[config.mk]
export PLATFORM = ihp-sg13g2
export DESIGN_NAME = uart_core
export DESIGN_NICKNAME = d
export VERILOG_FILES = /design/src/rtl/uart_pkg.sv /design/src/rtl/uart_sync_fifo.sv /design/src/rtl/uart_core.sv
export SDC_FILE = /design/constraint.sdc
export NUM_CORES = 1
export LEC_CHECK = 0
export ABC_AREA = 1
export BUFFER_PORTS_ARGS = -buffer_cell sg13g2_buf_4
export CAP_MARGIN = 20
export CORE_MARGIN = 30
export CORE_UTILIZATION = 28
export DETAILED_ROUTE_END_ITERATION = 8
export HOLD_SLACK_MARGIN = 0.08
export PLACE_DENSITY = 0.54
export SYNTH_ARGS = -nofsm -noshare
export SYNTH_HDL_FRONTEND = slang
export SYNTH_SLANG_ARGS = --single-unit
[constraint.sdc]
create_clock -name clk -period 1.95 [get_ports clk]
set_input_delay 0.39 -clock clk [delete_from_list [all_inputs] [get_ports clk]]
set_output_delay 0.39 -clock clk [all_outputs]
set_load 0.01 [all_outputs]
[src/rtl/uart_pkg.sv]
// Shared UART definitions: TX/RX state encodings and the bit-period floor.
// The PARITY states and parity helper exist only when UART_PARITY_EN is defined.
package uart_pkg;

    localparam int MIN_CLOCKS_PER_PULSE = 4;

`ifdef UART_PARITY_EN
    typedef enum logic [2:0] {TX_IDLE, TX_START, TX_DATA, TX_PARITY, TX_STOP} txState_t;
    typedef enum logic [2:0] {RX_IDLE, RX_START, RX_DATA, RX_PARITY, RX_STOP} rxState_t;

    function automatic logic evenParity(input logic [8:0] word);
        return ^word;
    endfunction
`else
    typedef enum logic [2:0] {TX_IDLE, TX_START, TX_DATA, TX_STOP} txState_t;
    typedef enum logic [2:0] {RX_IDLE, RX_START, RX_DATA, RX_STOP} rxState_t;
`endif

endpackage

[src/rtl/uart_sync_fifo.sv]
// Synchronous FIFO with an extra pointer bit to tell full from empty.
// A push into a full FIFO is taken only when a pop frees a slot in the same cycle.
module uart_sync_fifo #(
    parameter int WIDTH = 8,
    parameter int DEPTH = 16
) (
    input  logic             clk,
    input  logic             rstn,
    input  logic             i_push,
    input  logic [WIDTH-1:0] i_data,
    input  logic             i_pop,
    output logic [WIDTH-1:0] o_data,
    output logic             o_full,
    output logic             o_empty
);

    localparam int AW = $clog2(DEPTH);

    logic [WIDTH-1:0] r_mem [DEPTH];
    logic [AW:0]      r_wrPtr;
    logic [AW:0]      r_rdPtr;
    logic             w_doPush;
    logic             w_doPop;

    assign o_empty  = (r_wrPtr == r_rdPtr);
    assign o_full   = (r_wrPtr[AW] != r_rdPtr[AW]) && (r_wrPtr[AW-1:0] == r_rdPtr[AW-1:0]);
    assign w_doPop  = i_pop && !o_empty;
    assign w_doPush = i_push && (!o_full || w_doPop);
    assign o_data   = r_mem[r_rdPtr[AW-1:0]];

    always_ff @(posedge clk or negedge rstn) begin
        if (!rstn) begin
            r_wrPtr <= '0;
            r_rdPtr <= '0;
            for (int i = 0; i < DEPTH; i++) begin
                r_mem[i] <= '0;
            end
        end else begin
            if (w_doPush) begin
                r_mem[r_wrPtr[AW-1:0]] <= i_data;
                r_wrPtr <= r_wrPtr + (AW+1)'(1);
            end
            if (w_doPop) begin
                r_rdPtr <= r_rdPtr + (AW+1)'(1);
            end
        end
    end

endmodule

[src/rtl/uart_core.sv]
// FIFO-buffered UART: transmitter plus mid-bit-sampling receiver.
// Define UART_PARITY_EN to add an even-parity bit on TX and a parity check on RX.
module uart_core
    import uart_pkg::*;
#(
    parameter int CLOCKS_PER_PULSE = 5208,
    parameter int DATA_BITS        = 8,
    parameter int FIFO_DEPTH       = 16
) (
    input  logic                 clk,
    input  logic                 rstn,
    input  logic [DATA_BITS-1:0] tx_data,
    input  logic                 tx_valid,
    output logic                 tx_ready,
    output logic                 tx,
    output logic                 tx_busy,
    input  logic                 rx,
    output logic [DATA_BITS-1:0] rx_data,
    output logic                 rx_valid,
    input  logic                 rx_ready,
    output logic                 rx_frame_err,
    output logic                 rx_parity_err,
    output logic                 rx_overrun
);

    localparam int CPP   = (CLOCKS_PER_PULSE < MIN_CLOCKS_PER_PULSE) ? MIN_CLOCKS_PER_PULSE : CLOCKS_PER_PULSE;
    localparam int CNT_W = $clog2(CPP);
    localparam int BIT_W = $clog2(DATA_BITS);
    localparam logic [CNT_W-1:0] CNT_LAST = CNT_W'(CPP - 1);
    localparam logic [CNT_W-1:0] CNT_HALF = CNT_W'(CPP / 2 - 1);
    localparam logic [BIT_W-1:0] BIT_LAST = BIT_W'(DATA_BITS - 1);

    logic                 r_outOfReset;
    logic                 w_txFull;
    logic                 w_txEmpty;
    logic                 w_txPop;
    logic [DATA_BITS-1:0] w_txHead;
    txState_t             r_txState;
    logic [CNT_W-1:0]     r_txCnt;
    logic [BIT_W-1:0]     r_txBit;
    logic [DATA_BITS-1:0] r_txShift;
    logic                 r_tx;

    logic                 r_rxMeta;
    logic                 r_rxSync;
    logic                 r_rxPrev;
    rxState_t             r_rxState;
    logic [CNT_W-1:0]     r_rxCnt;
    logic [BIT_W-1:0]     r_rxBit;
    logic [DATA_BITS-1:0] r_rxShift;
    logic                 r_frameErr;
    logic                 r_overrun;
    logic                 w_rxFull;
    logic                 w_rxEmpty;
    logic                 w_stopSample;
    logic                 w_rxPush;
`ifdef UART_PARITY_EN
    logic                 r_txParity;
    logic                 r_parBad;
    logic                 r_parityErr;
`endif

    assign tx_ready = r_outOfReset && !w_txFull;
    assign tx_busy  = !w_txEmpty || (r_txState != TX_IDLE);
    assign tx       = r_tx;
    assign w_txPop  = (r_txState == TX_IDLE) && !w_txEmpty;

    assign w_stopSample = (r_rxState == RX_STOP) && (r_rxCnt == CNT_LAST);
`ifdef UART_PARITY_EN
    assign w_rxPush      = w_stopSample && r_rxSync && !r_parBad;
    assign rx_parity_err = r_parityErr;
`else
    assign w_rxPush      = w_stopSample && r_rxSync;
    assign rx_parity_err = 1'b0;
`endif
    assign rx_valid     = !w_rxEmpty;
    assign rx_frame_err = r_frameErr;
    assign rx_overrun   = r_overrun;

    uart_sync_fifo #(.WIDTH(DATA_BITS), .DEPTH(FIFO_DEPTH)) u_txFifo (
        .clk(clk), .rstn(rstn),
        .i_push(tx_valid && tx_ready), .i_data(tx_data), .i_pop(w_txPop),
        .o_data(w_txHead), .o_full(w_txFull), .o_empty(w_txEmpty)
    );

    uart_sync_fifo #(.WIDTH(DATA_BITS), .DEPTH(FIFO_DEPTH)) u_rxFifo (
        .clk(clk), .rstn(rstn),
        .i_push(w_rxPush), .i_data(r_rxShift), .i_pop(rx_ready),
        .o_data(rx_data), .o_full(w_rxFull), .o_empty(w_rxEmpty)
    );

    // Holds tx_ready low until the first clock after reset releases.
    always_ff @(posedge clk or negedge rstn) begin
        if (!rstn) begin
            r_outOfReset <= 1'b0;
        end else begin
            r_outOfReset <= 1'b1;
        end
    end

    // tx is registered one cycle behind the state, so IDLE itself keeps the line high.
    always_ff @(posedge clk or negedge rstn) begin
        if (!rstn) begin
            r_txState <= TX_IDLE;
            r_txCnt   <= '0;
            r_txBit   <= '0;
            r_txShift <= '0;
            r_tx      <= 1'b1;
`ifdef UART_PARITY_EN
            r_txParity <= 1'b0;
`endif
        end else begin
            case (r_txState)
                TX_IDLE: begin
                    r_tx    <= 1'b1;
                    r_txCnt <= '0;
                    r_txBit <= '0;
                    if (!w_txEmpty) begin
                        r_txShift <= w_txHead;
`ifdef UART_PARITY_EN
                        r_txParity <= evenParity(9'(w_txHead));
`endif
                        r_txState <= TX_START;
                    end
                end
                TX_START: begin
                    r_tx <= 1'b0;
                    if (r_txCnt == CNT_LAST) begin
                        r_txCnt   <= '0;
                        r_txState <= TX_DATA;
                    end else begin
                        r_txCnt <= r_txCnt + 1'b1;
                    end
                end
                TX_DATA: begin
                    r_tx <= r_txShift[0];
                    if (r_txCnt == CNT_LAST) begin
                        r_txCnt   <= '0;
                        r_txShift <= r_txShift >> 1;
                        if (r_txBit == BIT_LAST) begin
                            r_txBit <= '0;
`ifdef UART_PARITY_EN
                            r_txState <= TX_PARITY;
`else
                            r_txState <= TX_STOP;
`endif
                        end else begin
                            r_txBit <= r_txBit + 1'b1;
                        end
                    end else begin
                        r_txCnt <= r_txCnt + 1'b1;
                    end
                end
`ifdef UART_PARITY_EN
                TX_PARITY: begin
                    r_tx <= r_txParity;
                    if (r_txCnt == CNT_LAST) begin
                        r_txCnt   <= '0;
                        r_txState <= TX_STOP;
                    end else begin
                        r_txCnt <= r_txCnt + 1'b1;
                    end
                end
`endif
                TX_STOP: begin
                    r_tx <= 1'b1;
                    if (r_txCnt == CNT_LAST) begin
                        r_txCnt   <= '0;
                        r_txState <= TX_IDLE;
                    end else begin
                        r_txCnt <= r_txCnt + 1'b1;
                    end
                end
                default: r_txState <= TX_IDLE;
            endcase
        end
    end

    always_ff @(posedge clk or negedge rstn) begin
        if (!rstn) begin
            r_rxMeta <= 1'b1;
            r_rxSync <= 1'b1;
            r_rxPrev <= 1'b1;
        end else begin
            r_rxMeta <= rx;
            r_rxSync <= r_rxMeta;
            r_rxPrev <= r_rxSync;
        end
    end

    // Start bit is checked at its midpoint; later bits are sampled one full period apart.
    always_ff @(posedge clk or negedge rstn) begin
        if (!rstn) begin
            r_rxState  <= RX_IDLE;
            r_rxCnt    <= '0;
            r_rxBit    <= '0;
            r_rxShift  <= '0;
            r_frameErr <= 1'b0;
            r_overrun  <= 1'b0;
`ifdef UART_PARITY_EN
            r_parBad    <= 1'b0;
            r_parityErr <= 1'b0;
`endif
        end else begin
            r_frameErr <= 1'b0;
            r_overrun  <= 1'b0;
`ifdef UART_PARITY_EN
            r_parityErr <= 1'b0;
`endif
            case (r_rxState)
                RX_IDLE: begin
                    r_rxCnt <= '0;
                    r_rxBit <= '0;
                    if (r_rxPrev && !r_rxSync) begin
                        r_rxState <= RX_START;
                    end
                end
                RX_START: begin
                    if (r_rxCnt == CNT_HALF) begin
                        r_rxCnt   <= '0;
                        r_rxState <= r_rxSync ? RX_IDLE : RX_DATA;
                    end else begin
                        r_rxCnt <= r_rxCnt + 1'b1;
                    end
                end
                RX_DATA: begin
                    if (r_rxCnt == CNT_LAST) begin
                        r_rxCnt   <= '0;
                        r_rxShift <= {r_rxSync, r_rxShift[DATA_BITS-1:1]};
                        if (r_rxBit == BIT_LAST) begin
                            r_rxBit <= '0;
`ifdef UART_PARITY_EN
                            r_rxState <= RX_PARITY;
`else
                            r_rxState <= RX_STOP;
`endif
                        end else begin
                            r_rxBit <= r_rxBit + 1'b1;
                        end
                    end else begin
                        r_rxCnt <= r_rxCnt + 1'b1;
                    end
                end
`ifdef UART_PARITY_EN
                RX_PARITY: begin
                    if (r_rxCnt == CNT_LAST) begin
                        r_rxCnt   <= '0;
                        r_parBad  <= (evenParity(9'(r_rxShift)) != r_rxSync);
                        r_rxState <= RX_STOP;
                    end else begin
                        r_rxCnt <= r_rxCnt + 1'b1;
                    end
                end
`endif
                RX_STOP: begin
                    if (r_rxCnt == CNT_LAST) begin
                        r_rxCnt   <= '0;
                        r_rxState <= RX_IDLE;
                        if (!r_rxSync) begin
                            r_frameErr <= 1'b1;
                        end
`ifdef UART_PARITY_EN
                        else if (r_parBad) begin
                            r_parityErr <= 1'b1;
                        end
`endif
                        else if (w_rxFull && !rx_ready) begin
                            r_overrun <= 1'b1;
                        end
`ifdef UART_PARITY_EN
                        r_parBad <= 1'b0;
`endif
                    end else begin
                        r_rxCnt <= r_rxCnt + 1'b1;
                    end
                end
                default: r_rxState <= RX_IDLE;
            endcase
        end
    end

endmodule

==> reports/summary.log, run 1 <==
[layout] Antenna diodes 0
[route] Antenna Violating Nets Remaining 0
[worst_hold_path] start point of the worst hold path r_rxMeta$_DFF_PN1_
[floorplan] Die Footprint 148000 um2
[global_route] number of global-route vias before repair 13800
[route] Wirelength per Cell 29.2 um
[route] DR vias/cell 6.31
[synth] Yosys Warn Count 1
[synth] dominant synthesized flop cell sg13g2_dfrbpq_1
[floorplan] Starting Density 28.4%
[route] DRC violation count after routing 0
[pwr] Static Leak 4590 nW
[floorplan] Die Width 385 um
[placed_design] final weighted congestion of routability-driven global placement 0.478
[sta] time the worst path needs with I/O delays and setup 1880 ps
[floorplan] count of standard-cell rows 85
[clock_network] count of clock tree sinks 335
[layout] Syn-to-layout area delta 13.4%
[sta] final setup violating endpoints 0
[pwr] Switching Fraction 21.8%
[setup_path] r2r worst-path depth 13
[pwr] largest vdd supply drop 24.6 mV
[setup_path] CP endpoint kind output pin
[setup_path] startpoint kind of the worst setup timing path flop
[outcome] status complete, no violations
[sta] pins over their fanout limit 0
[clock_network] Max Buffers Root-to-Sink 3
[layout] highest-count cells in the layout ignoring fill and taps sg13g2_nand2_1 (447), sg13g2_dfrbpq_1 (333), sg13g2_nand3_1 (240)
[layout] cell area after layout 33600 um2
[floorplan] Placeable Area 104000 um2
[synth] net count of the mapped netlist 1864
[clock_network] hold_buf cts 0
[layout] ratio of cells with drive above 1 in the final layout 9.36%
[route] iteration-0 DRC count of the detailed router 532
[sta] Worst Setup Slack, final 65.8 ps
[sta] achievable clock frequency 531 MHz
[route] detailed-route via count 13100
[sta] period utilization 96.6%
[setup_path] start point of the critical path u_rxFifo.r_rdPtr[0]$_DFFE_PN0P_
[route] total detailed-routing wirelength 60500 um
[layout] most common library cell in the layout ignoring fill and taps sg13g2_nand2_1
[global_route] total routing resource utilization after global routing 5.30%
[global_route] largest net degree at the start of global routing 9
[global_route] number of antenna violations at the first check in global routing 0
[setup_path] highest fanout seen on the critical path 8
[route] first drt pass iteration count 4
[worst_hold_path] end point of the worst hold path r_rxSync$_DFF_PN1_
[worst_hold_path] worst min-delay path category flop to flop
[placed_design] post-placement cell area 30700 um2
[setup_path] start of the worst register-to-register path r_rxCnt[8]$_DFF_PN0_
[clock_network] # H-tree levels 3
[pwr] power consumption 21.3 mW
[pwr] cell area power density 633 nW/um2
[setup_path] r2r setup slk 270 ps
[setup_path] terminus of the critical flop-to-flop path u_rxFifo.r_mem[18]$_DFFE_PN0P_
[synth] synthesized area per cell 16.0 um2
[pwr] Sw Pwr 4.63 mW
[setup_path] arrival time of the worst setup path 1490 ps
[sta] Worst-Margin Slew 493 ps
[pwr] Clk pwr share 30.1%
[clock_network] clock network latency to the later pin of the worst-skew pair 290 ps
[clock_network] clock root buffer master sg13g2_buf_16
[placed_design] count of port buffers added during placement 26
[layout] fillers 6885
[synth] number of synthesized register bits 335
[pwr] Flop pwr share 54.0%
[clock_network] TritonCTS clock tree done
[layout] number of nets in the layout 2080
[setup_path] type of the worst setup path flop to output pin
[clock_network] clock-pin transition on the worst setup and hold timing paths 30 ps
[pwr] internal power of the cells 16.6 mW
[sta] Final Max Tran Viols 0
[synth] Post-Syn Area 29600 um2
[layout] Core Util, Final 32.2%
[worst_hold_path] worst hold path stage count 0
[pwr] logic gate share of total power 16.0%
[placed_design] HPWL reported at the end of detailed placement 45500 um
[sta] RSZ-0062 raised after global routing yes
[synth] post-synth cell types 31
[sta] worst slew slack as a fraction of its limit 80.3%
[sta] Min Hold Slack 191 ps
[placed_design] post-place setup slack 108 ps
[synth] cell count after synthesis 1851
[floorplan] inserted tap cell count 0
[synth] post-synthesis sequential area ratio 55.4%
[sta] Clock Skew 10.7 ps
[layout] count of placed standard cells in the final layout, fillers left out 2072
[run] max capacitance violation total 0
[floorplan] height of the chip 385 um
[sta] hold violation count in the final report 0
[global_route] residual overflow from global routing 0
[clock_network] clock buffers created by TritonCTS 51
[sta] final setup TNS 0 ps
[global_route] wire length of the first global-routing pass 93600 um
[floorplan] I/O pin count 28
[placed_design] Cell Count Post-Placement 2005
[setup_path] Crit path required time 1560 ps
power groups by stage:
stage	Sequential, mW	Clock [mW]	Combinational (mW)
global placement	11.5	0	3.21
floorplan	11.3	0	2.13
detailed placement	11.5	0	3.25
CTS	11.5	6.47	3.32
finish	11.5	6.39	3.39
global route	11.6	6.71	3.80
registers in the layout, summed over array words and instances (netlist names), 2 cells and up:
name / cells
r_txBit: 3
r_rxState: 2
u_rxFifo.r_wrPtr: 5
r_txState: 2
r_txShift: 8
r_rxShift: 8
r_rxCnt: 13
u_txFifo.r_rdPtr: 5
u_txFifo.r_mem: 128
u_rxFifo.r_mem: 128
r_rxBit: 3
r_txCnt: 13
u_txFifo.r_wrPtr: 5
u_rxFifo.r_rdPtr: 5
how the worst max path moves through the flow:
stage,slack [ps],cells past startpoint,end
finish,70,8,rx_data[0]
CTS,3,7,rx_data[0]
detailed placement,110,10,u_rxFifo.r_mem[3]$_DFFE_PN0P_
global route,-30,8,rx_data[0]
global placement,140,8,rx_data[4]
floorplan,590,8,rx_data[0]
kinds of logic (layout without fill, tap and decap cells):
| kind of cell | count (synthesis) | count (layout) | share of synthesized area (%) |
|---|---|---|---|
| AND/OR/NAND/NOR | 974 | 974 | 27.1 |
| flip-flops | 335 | 335 | 55.4 |
| AO/OA/AOI/OAI | 279 | 279 | 8.90 |
| buffers and inverters | 215 | 436 | 6.03 |
| XOR/XNOR | 30 | 30 | 1.47 |
| multiplexers | 16 | 16 | 0.980 |
| other | 2 | 2 | 0.0490 |
synth_stat cells, drive strengths merged, types with 3 or more instances:
cell type,instances,share of area [%]
inv,82,1.5
nand3,240,7.4
nor2b,7,0.23
nand2b,108,3.3
mux2,16,0.98
a22oi,23,0.84
and2,4,0.12
nand4,5,0.18
dfrbpq,335,55
nor4,3,0.11
buf,133,4.5
o21ai,181,5.5
nor2,78,1.9
a21oi,63,1.9
nand2,479,12
a221oi,11,0.54
nor3,48,1.7
xnor2,29,1.4
critical path, stage by stage, from the launching register on:
cell	delay, ps
sg13g2_dfrbpq_2	260
sg13g2_buf_8	110
sg13g2_buf_4	110
sg13g2_mux2_1	170
sg13g2_a221oi_1	230
sg13g2_nor2_1	90
sg13g2_nor3_2	100
sg13g2_nor2_2	70
sg13g2_buf_4	80
per-layer routing:
metal   track usage (%)  share of wire, %  wire (um)
Metal5                0                 0          0
Metal3             9.05                46      28100
Metal4          0.00849               1.1        692
Metal2             12.4                52      31700
cell type report:
class / instances / area, um2 / share of cell area, %
flip-flops and latches: 335 / 16400 / 48.9
multi-input cells: 1299 / 11400 / 34.1
repair buffers: 296 / 2650 / 7.90
clock buffers: 57 / 2590 / 7.70
inverters: 82 / 459 / 1.37
tie cells: 2 / 14.5 / 0.0432
clock inverters: 1 / 5.44 / 0.0162
timing repair:
item | in CTS | in global routing
gates cloned | 0 | 0
setup endpoints to repair | 8 | 65
setup buffers | 1 | 8
gates resized for setup | 17 | 24
pin swaps | 1 | 11
Power figures use the tool's default switching activity.
==> run 2: changes to the inputs <==
--- a/config.mk
+++ b/config.mk
@@ -5,14 +5,13 @@
 export SDC_FILE = /design/constraint.sdc
 export NUM_CORES = 1
 export LEC_CHECK = 0
-export ABC_AREA = 1
 export BUFFER_PORTS_ARGS = -buffer_cell sg13g2_buf_4
 export CAP_MARGIN = 20
 export CORE_MARGIN = 30
 export CORE_UTILIZATION = 28
 export DETAILED_ROUTE_END_ITERATION = 8
 export HOLD_SLACK_MARGIN = 0.08
-export PLACE_DENSITY = 0.54
+export PLACE_DENSITY = 0.55
 export SYNTH_ARGS = -nofsm -noshare
 export SYNTH_HDL_FRONTEND = slang
 export SYNTH_SLANG_ARGS = --single-unit
==> constraint.sdc (replaced) <==
create_clock -name clk -period 1.6 [get_ports clk]
set_input_delay 0.32 -clock clk [delete_from_list [all_inputs] [get_ports clk]]
set_output_delay 0.32 -clock clk [all_outputs]
set_load 0.01 [all_outputs]
==> reports/summary.log, run 2 <==
[outcome] status complete, no violations
[clock_network] count of clock tree sinks 335
[synth] largest area contributor in the netlist sg13g2_dfrbpq_1
[floorplan] I/O pin count 28
[pwr] Switching Fraction 17.8%
[layout] count of placed standard cells in the final layout, fillers left out 1290
[floorplan] Die Width 380 um
[clock_network] clock-pin transition on the worst setup and hold timing paths 20 ps
[route] total detailed-routing wirelength 47600 um
[synth] cell count after synthesis 1129
[sta] Clock Skew 6.40 ps
[route] DR vias/cell 6.91
[layout] Syn-to-layout area delta 13.5%
[sta] worst slew slack as a fraction of its limit 87.2%
[layout] ratio of cells with drive above 1 in the final layout 13.6%
[layout] fillers 6253
[synth] Yosys Warn Count 1
[clock_network] hold_buf cts 0
[setup_path] Bufs and invs on worst path 3
[clock_network] TritonCTS clock tree done
[global_route] largest net degree at the start of global routing 9
[global_route] number of global-route vias before repair 10300
[synth] post-synthesis sequential area ratio 57.1%
[placed_design] count of port buffers added during placement 26
[setup_path] highest fanout seen on the critical path 4
[floorplan] height of the chip 380 um
[route] first drt pass iteration count 4
[pwr] logic gate share of total power 14.2%
[sta] pins over their fanout limit 0
[layout] cell area after layout 32600 um2
[synth] Post-Syn Area 28700 um2
[sta] Final Max Tran Viols 0
[clock_network] Max Buffers Root-to-Sink 3
[layout] Antenna diodes 0
[global_route] residual overflow from global routing 0
[sta] Worst-Margin Slew 320 ps
[setup_path] arrival time of the worst setup path 1240 ps
[sta] Worst Setup Slack, final 39.0 ps
[placed_design] Cell Count Post-Placement 1226
[sta] final setup violating endpoints 0
[synth] net count of the mapped netlist 1142
[sta] time the worst path needs with I/O delays and setup 1560 ps
[floorplan] Starting Density 28.3%
[floorplan] Placeable Area 102000 um2
[sta] Min Hold Slack 188 ps
[setup_path] Worst path top cell family by delay multiplexers
[layout] registers with the highest flip-flop counts u_rxFifo.r_mem (128), u_txFifo.r_mem (128)
[synth] most used standard cell by instance count after synthesis sg13g2_dfrbpq_1
[synth] number of synthesized register bits 335
[placed_design] final weighted congestion of routability-driven global placement 0.462
[sta] achievable clock frequency 641 MHz
[setup_path] Critical Path Max Stage Delay 250 ps
[route] Antenna Violating Nets Remaining 0
[layout] number of nets in the layout 1298
[route] Wirelength per Cell 36.9 um
[run] max capacitance violation total 0
[clock_network] clock buffers created by TritonCTS 51
[global_route] wire length of the first global-routing pass 73900 um
[clock_network] clock network latency to the later pin of the worst-skew pair 280 ps
[synth] post-synth cell types 33
[pwr] cell area power density 789 nW/um2
[floorplan] Die Footprint 145000 um2
[synth] most common library cells after synthesis sg13g2_dfrbpq_1 (335), sg13g2_mux2_1 (291), sg13g2_mux4_1 (73)
[route] DRC violation count after routing 0
[sta] hold violation count in the final report 0
[route] iteration-0 DRC count of the detailed router 382
[clock_network] clock root buffer master sg13g2_buf_16
[synth] dominant synthesized flop cell sg13g2_dfrbpq_1
[route] detailed-route via count 8914
[floorplan] count of standard-cell rows 84
[pwr] Flop pwr share 55.7%
[floorplan] inserted tap cell count 0
[pwr] Clk pwr share 30.1%
[worst_hold_path] worst min-delay path category primary input to flop
[layout] highest-count cells in the layout ignoring fill and taps sg13g2_dfrbpq_1 (328), sg13g2_mux2_1 (291), sg13g2_buf_1 (128)
[pwr] power consumption 25.7 mW
[placed_design] post-placement cell area 29800 um2
[setup_path] CP endpoint kind output pin
[placed_design] HPWL reported at the end of detailed placement 34900 um
[setup_path] startpoint kind of the worst setup timing path flop
[pwr] internal power of the cells 21.1 mW
[setup_path] critical path's slowest cell sg13g2_mux4_1
[clock_network] # H-tree levels 3
[setup_path] Crit path required time 1280 ps
[sta] RSZ-0062 raised after global routing yes
[sta] period utilization 97.6%
[synth] synthesized area per cell 25.5 um2
[global_route] number of antenna violations at the first check in global routing 0
[pwr] Sw Pwr 4.58 mW
[placed_design] post-place setup slack 47.1 ps
[setup_path] critical path cell sequence buf_8 -> buf_4 -> mux4_1 -> mux4_1 -> buf_4
[layout] most common library cell in the layout ignoring fill and taps sg13g2_dfrbpq_1
[setup_path] type of the worst setup path flop to output pin
[synth] area share of the leading cell type in the synthesized netlist 57.1%
[pwr] Static Leak 4550 nW
[global_route] total routing resource utilization after global routing 4.35%
[synth] top cells by area, synth sg13g2_dfrbpq_1 (57%), sg13g2_mux2_1 (18%), sg13g2_mux4_1 (9.7%)
[pwr] largest vdd supply drop 8.10 mV
==> run 2: worst paths after layout <==
path                                                 start                              end  slack, ps  cells after the start
max in group asynchronous                             rstn         r_txShift[0]$_DFFE_PN0P_        780                      4
max reg2reg                          r_rxCnt[12]$_DFF_PN0_   u_rxFifo.r_mem[35]$_DFFE_PN0P_        120                      8
min in group asynchronous                             rstn  u_txFifo.r_mem[113]$_DFFE_PN0P_        270                      1
max                        u_rxFifo.r_rdPtr[0]$_DFFE_PN0P_                       rx_data[2]         40                      5
min                                                     rx               r_rxMeta$_DFF_PN1_        190                      2
min reg2reg                             r_rxMeta$_DFF_PN1_               r_rxSync$_DFF_PN1_        210                      0
==> run 2: layer usage <==
layer | global-route usage [%] | share of wire, % | wire (um) | vias up
Metal3 | 7.59 | 47 | 22600 | 42
Metal1 | - | - | - | 4694
Metal2 | 10.0 | 52 | 24700 | 4178
Metal5 | 0 | 0 | 0 | -
Metal4 | 0 | 0.58 | 276 | 0
==> run 2: power groups by stage <==
stage | combinational [mW] | clock, mW | sequential, mW
finish | 3.65 | 7.74 | 14.3
global route | 3.99 | 8.11 | 14.5
CTS | 3.68 | 7.82 | 14.4
detailed placement | 3.63 | 0 | 14.5
global placement | 3.57 | 0 | 14.4
floorplan | 3.00 | 0 | 14.2
==> run 2: cell families (layout without fill, tap and decap cells) <==
family	Yosys count	in the layout	synth area share, %
xor gates and xnor gates	56	56	2.83
other	2	2	0.0505
AOI/OAI and AO/OA	32	32	1.16
buffers and inverters	145	306	4.58
and+or+nand+nor	195	195	6.23
muxes	364	364	28.0
DFF	335	335	57.1
==> run 2: area by class of cell <==
class	instances	area (um2)	share of cell area, %
Timing Repair Buffer	230	2460	7.54
Clock buffer	57	2590	7.93
Multi-Input combinational cell	647	11000	33.8
Tie cell	2	14.5	0.0445
Inverter	18	98.0	0.300
Sequential cell	335	16400	50.4
Clock inverter	1	5.44	0.0167
==> run 2: worst register-to-register path, delay by kind of cell (launching register included) <==
| family | cells | stage delay (ps) |
|---|---|---|
| buffers and inverters | 3 | 430 |
| muxes | 1 | 150 |
| and+or+nand+nor | 4 | 570 |
| DFF | 1 | 210 |
==> run 2: what timing repair did <==
item	in CTS	in global routing
gates resized for setup	30	6
pin swaps	0	8
setup endpoints to repair	11	68
setup buffers	2	4
==> run 2: per-stage QoR <==
step / util (%) / setup TNS [ps]
2_1_floorplan: - / 0
3_3_place_gp: 29.3 / 0
3_5_place_dp: 29.3 / 0
4_1_cts: 32.1 / -228
5_1_grt: 32.1 / -471
6_report: 32.1 / 0
==> run 3: changes to the inputs <==
--- a/config.mk
+++ b/config.mk
@@ -14,4 +14,5 @@
 export PLACE_DENSITY = 0.55
 export SYNTH_ARGS = -nofsm -noshare
 export SYNTH_HDL_FRONTEND = slang
+export SYNTH_HIERARCHICAL = 1
 export SYNTH_SLANG_ARGS = --single-unit
==> reports/summary.log, run 3 <==
[global_route] total routing resource utilization after global routing 5.27%
[synth] largest area contributor in the netlist sg13g2_dfrbpq_1
[pwr] power consumption 24.4 mW
[route] DR vias/cell 6.87
[pwr] cell area power density 692 nW/um2
[global_route] Metal2 usage in global routing 12.5%
[setup_path] CP endpoint kind flop
[clock_network] # H-tree levels 3
[synth] post-synth cell types 41
[worst_hold_path] start point of the worst hold path rx
[sta] Worst-Margin Slew 283 ps
[setup_path] terminus of the critical flop-to-flop path u_txFifo/r_mem[70]$_DFFE_PN0P_
[setup_path] arrival time of the worst setup path 1850 ps
[worst_hold_path] end point of the worst hold path r_rxMeta$_DFF_PN1_
[sta] achievable clock frequency 590 MHz
[pwr] Clk pwr share 31.8%
[global_route] Most Crowded Layer GR Metal2
[placed_design] final weighted congestion of routability-driven global placement 0.468
[clock_network] TritonCTS clock tree done
[sta] final setup violating endpoints 82
[setup_path] Crit path required time 1760 ps
[clock_network] clock-pin transition on the worst setup and hold timing paths 20 ps
[floorplan] Placeable Area 104000 um2
[sta] worst slew slack as a fraction of its limit 88.7%
[placed_design] Cell Count Post-Placement 1539
[synth] Post-Syn Area 29500 um2
[synth] cell count after synthesis 1364
[global_route] largest net degree at the start of global routing 9
[placed_design] count of port buffers added during placement 26
[global_route] routing usage on Metal3 8.82%
[pwr] Switching Fraction 18.0%
[layout] ratio of cells with drive above 1 in the final layout 19.9%
[pwr] internal power of the cells 20.0 mW
[setup_path] r2r setup slk -90 ps
[setup_path] highest fanout seen on the critical path 7
[clock_network] count of clock tree sinks 335
[synth] Yosys Warn Count 5
[layout] count of placed standard cells in the final layout, fillers left out 1633
[clock_network] clock buffers created by TritonCTS 51
[floorplan] inserted tap cell count 0
[run] max capacitance violation total 0
[route] first drt pass iteration count 4
[sta] pins over their fanout limit 0
[outcome] status finished with violations
[synth] most used standard cell by instance count after synthesis sg13g2_dfrbpq_1
[setup_path] startpoint kind of the worst setup timing path flop
[global_route] residual overflow from global routing 0
[sta] time the worst path needs with I/O delays and setup 1690 ps
[clock_network] clock root buffer master sg13g2_buf_16
[sta] Clock Skew 7.18 ps
[route] detailed-route via count 11200
[layout] number of nets in the layout 1641
[pwr] logic gate share of total power 10.9%
[setup_path] type of the worst setup path flop to flop
[route] DRC violation count after routing 0
[clock_network] Max Buffers Root-to-Sink 3
[synth] synthesized area per cell 21.6 um2
[floorplan] Die Width 385 um
[clock_network] clock network latency to the later pin of the worst-skew pair 280 ps
[global_route] wire length of the first global-routing pass 90700 um
[synth] dominant synthesized flop cell sg13g2_dfrbpq_1
[layout] highest-count cells in the layout ignoring fill and taps sg13g2_dfrbpq_1 (327), sg13g2_buf_1 (177), sg13g2_o21ai_1 (151)
[sta] RSZ-0062 raised after global routing yes
[synth] net count of the mapped netlist 1377
[pwr] Sw Pwr 4.39 mW
[route] total detailed-routing wirelength 60600 um
[global_route] GR Layer Usage Metal4 0.0710%
[route] iteration-0 DRC count of the detailed router 503
[route] Antenna Violating Nets Remaining 0
[floorplan] Starting Density 28.3%
[global_route] number of antenna violations at the first check in global routing 0
[global_route] number of global-route vias before repair 12100
[sta] Worst Setup Slack, final -94.0 ps
[floorplan] count of standard-cell rows 85
[synth] area share of the leading cell type in the synthesized netlist 55.7%
[pwr] Static Leak 4570 nW
[synth] most common library cells after synthesis sg13g2_dfrbpq_1 (335), sg13g2_nand2_1 (189), sg13g2_o21ai_1 (151)
[layout] Syn-to-layout area delta 19.4%
[setup_path] r2r worst-path depth 13
[route] Wirelength per Cell 37.1 um
[pwr] largest vdd supply drop 11.4 mV
[sta] hold violation count in the final report 0
[placed_design] HPWL reported at the end of detailed placement 43400 um
[floorplan] Die Footprint 148000 um2
[sta] Final Max Tran Viols 0
[layout] most common library cell in the layout ignoring fill and taps sg13g2_dfrbpq_1
[synth] number of synthesized register bits 335
[sta] period utilization 106%
[synth] top cells by area, synth sg13g2_dfrbpq_1 (56%), sg13g2_mux4_1 (9.3%), sg13g2_mux2_1 (8.4%)
[setup_path] start of the worst register-to-register path u_txFifo/r_wrPtr[1]$_DFFE_PN0P_
[floorplan] I/O pin count 28
[layout] Antenna diodes 0
[worst_hold_path] worst min-delay path category primary input to flop
[outcome] violations in the final reports setup timing
[layout] registers with the highest flip-flop counts u_rxFifo/r_mem (128), u_txFifo/r_mem (128)
[pwr] Flop pwr share 57.3%
[floorplan] height of the chip 385 um
[synth] post-synthesis sequential area ratio 55.7%
[worst_hold_path] worst hold path stage count 2
[sta] final setup TNS -3230 ps
==> run 3: layout make-up <==
type                    count  area [um2]
clock buffers              57        2590
clock inverters             1        5.44
fillers                  6425       68900
inverters                  29         163
multi-input cells         877       11900
flip-flops and latches    335       16400
tie cells                   2        14.5
repair buffers            332        4130
==> run 3: kinds of logic after synthesis <==
group	Yosys count	share of synthesized area [%]
flip-flops	335	55.7
multiplexers	208	17.7
AND/OR/NAND/NOR	419	12.4
AO/OA/AOI/OAI	198	6.48
XOR/XNOR	52	2.56
buffers and inverters	150	5.16
other	2	0.0492
==> run 3: worst max-delay path by stage <==
stage | start | endpoint
after CTS | u_txFifo/r_rdPtr[1]$_DFFE_PN0P_ | u_txFifo/r_mem[64]$_DFFE_PN0P_
after global routing | u_txFifo/r_rdPtr[1]$_DFFE_PN0P_ | u_txFifo/r_mem[64]$_DFFE_PN0P_
after floorplan | u_txFifo/r_rdPtr[0]$_DFFE_PN0P_ | u_txFifo/r_mem[64]$_DFFE_PN0P_
final | u_txFifo/r_wrPtr[1]$_DFFE_PN0P_ | u_txFifo/r_mem[70]$_DFFE_PN0P_
after detailed placement | u_txFifo/r_rdPtr[1]$_DFFE_PN0P_ | r_txShift[5]$_DFFE_PN0P_
after global placement | u_txFifo/r_rdPtr[1]$_DFFE_PN0P_ | r_txShift[5]$_DFFE_PN0P_
==> run 3: metrics by stage <==
step | hold WS [ps] | instance area [um2] | utilization, % | worst slack, ps
floorplan | 184 | 29800 | - | -351
global placement | 185 | 31400 | 30.1 | -239
detailed placement | 184 | 31400 | 30.1 | -254
CTS | 132 | 34500 | 33.2 | -52.6
global route | 132 | 35200 | 33.8 | -183
finish | 163 | 35200 | 33.8 | -94.0
==> run 3: per-layer routing <==
layer / vias to the layer above / wire length (um)
Metal5: - / 27
Metal4: 3 / 1290
Metal3: 134 / 27500
Metal2: 5361 / 31800
Metal1: 5716 / -
==> run 3: power by group through the flow <==
stage | clock network (mW) | registers (mW) | logic (mW)
after floorplan | 0 | 13.9 | 1.78
after global placement | 0 | 14.0 | 2.45
after detailed placement | 0 | 14.1 | 2.48
after CTS | 7.83 | 14.0 | 2.56
after global routing | 8.15 | 14.1 | 2.88
final | 7.76 | 14.0 | 2.65
==> run 3: critical path, cell delays in order (launching register included) <==
cell             delay, ps
sg13g2_dfrbpq_2        190
sg13g2_xnor2_1         110
sg13g2_and4_1          210
sg13g2_nand2_2          70
sg13g2_inv_2            40
sg13g2_nand2b_1         80
sg13g2_inv_2            30
sg13g2_or2_1           110
sg13g2_o21ai_1         150
sg13g2_buf_2           130
sg13g2_buf_8            80
sg13g2_or3_2           120
sg13g2_buf_8           100
sg13g2_mux2_1          150
==> run 3: timing repair <==
action / CTS / global route
resized for setup: 50 / 86
cloned: 0 / 0
hold buffers: 0 / 0
endpoints found under the setup margin: 168 / 262
pin swaps: 19 / 57
setup buffers: 20 / 24
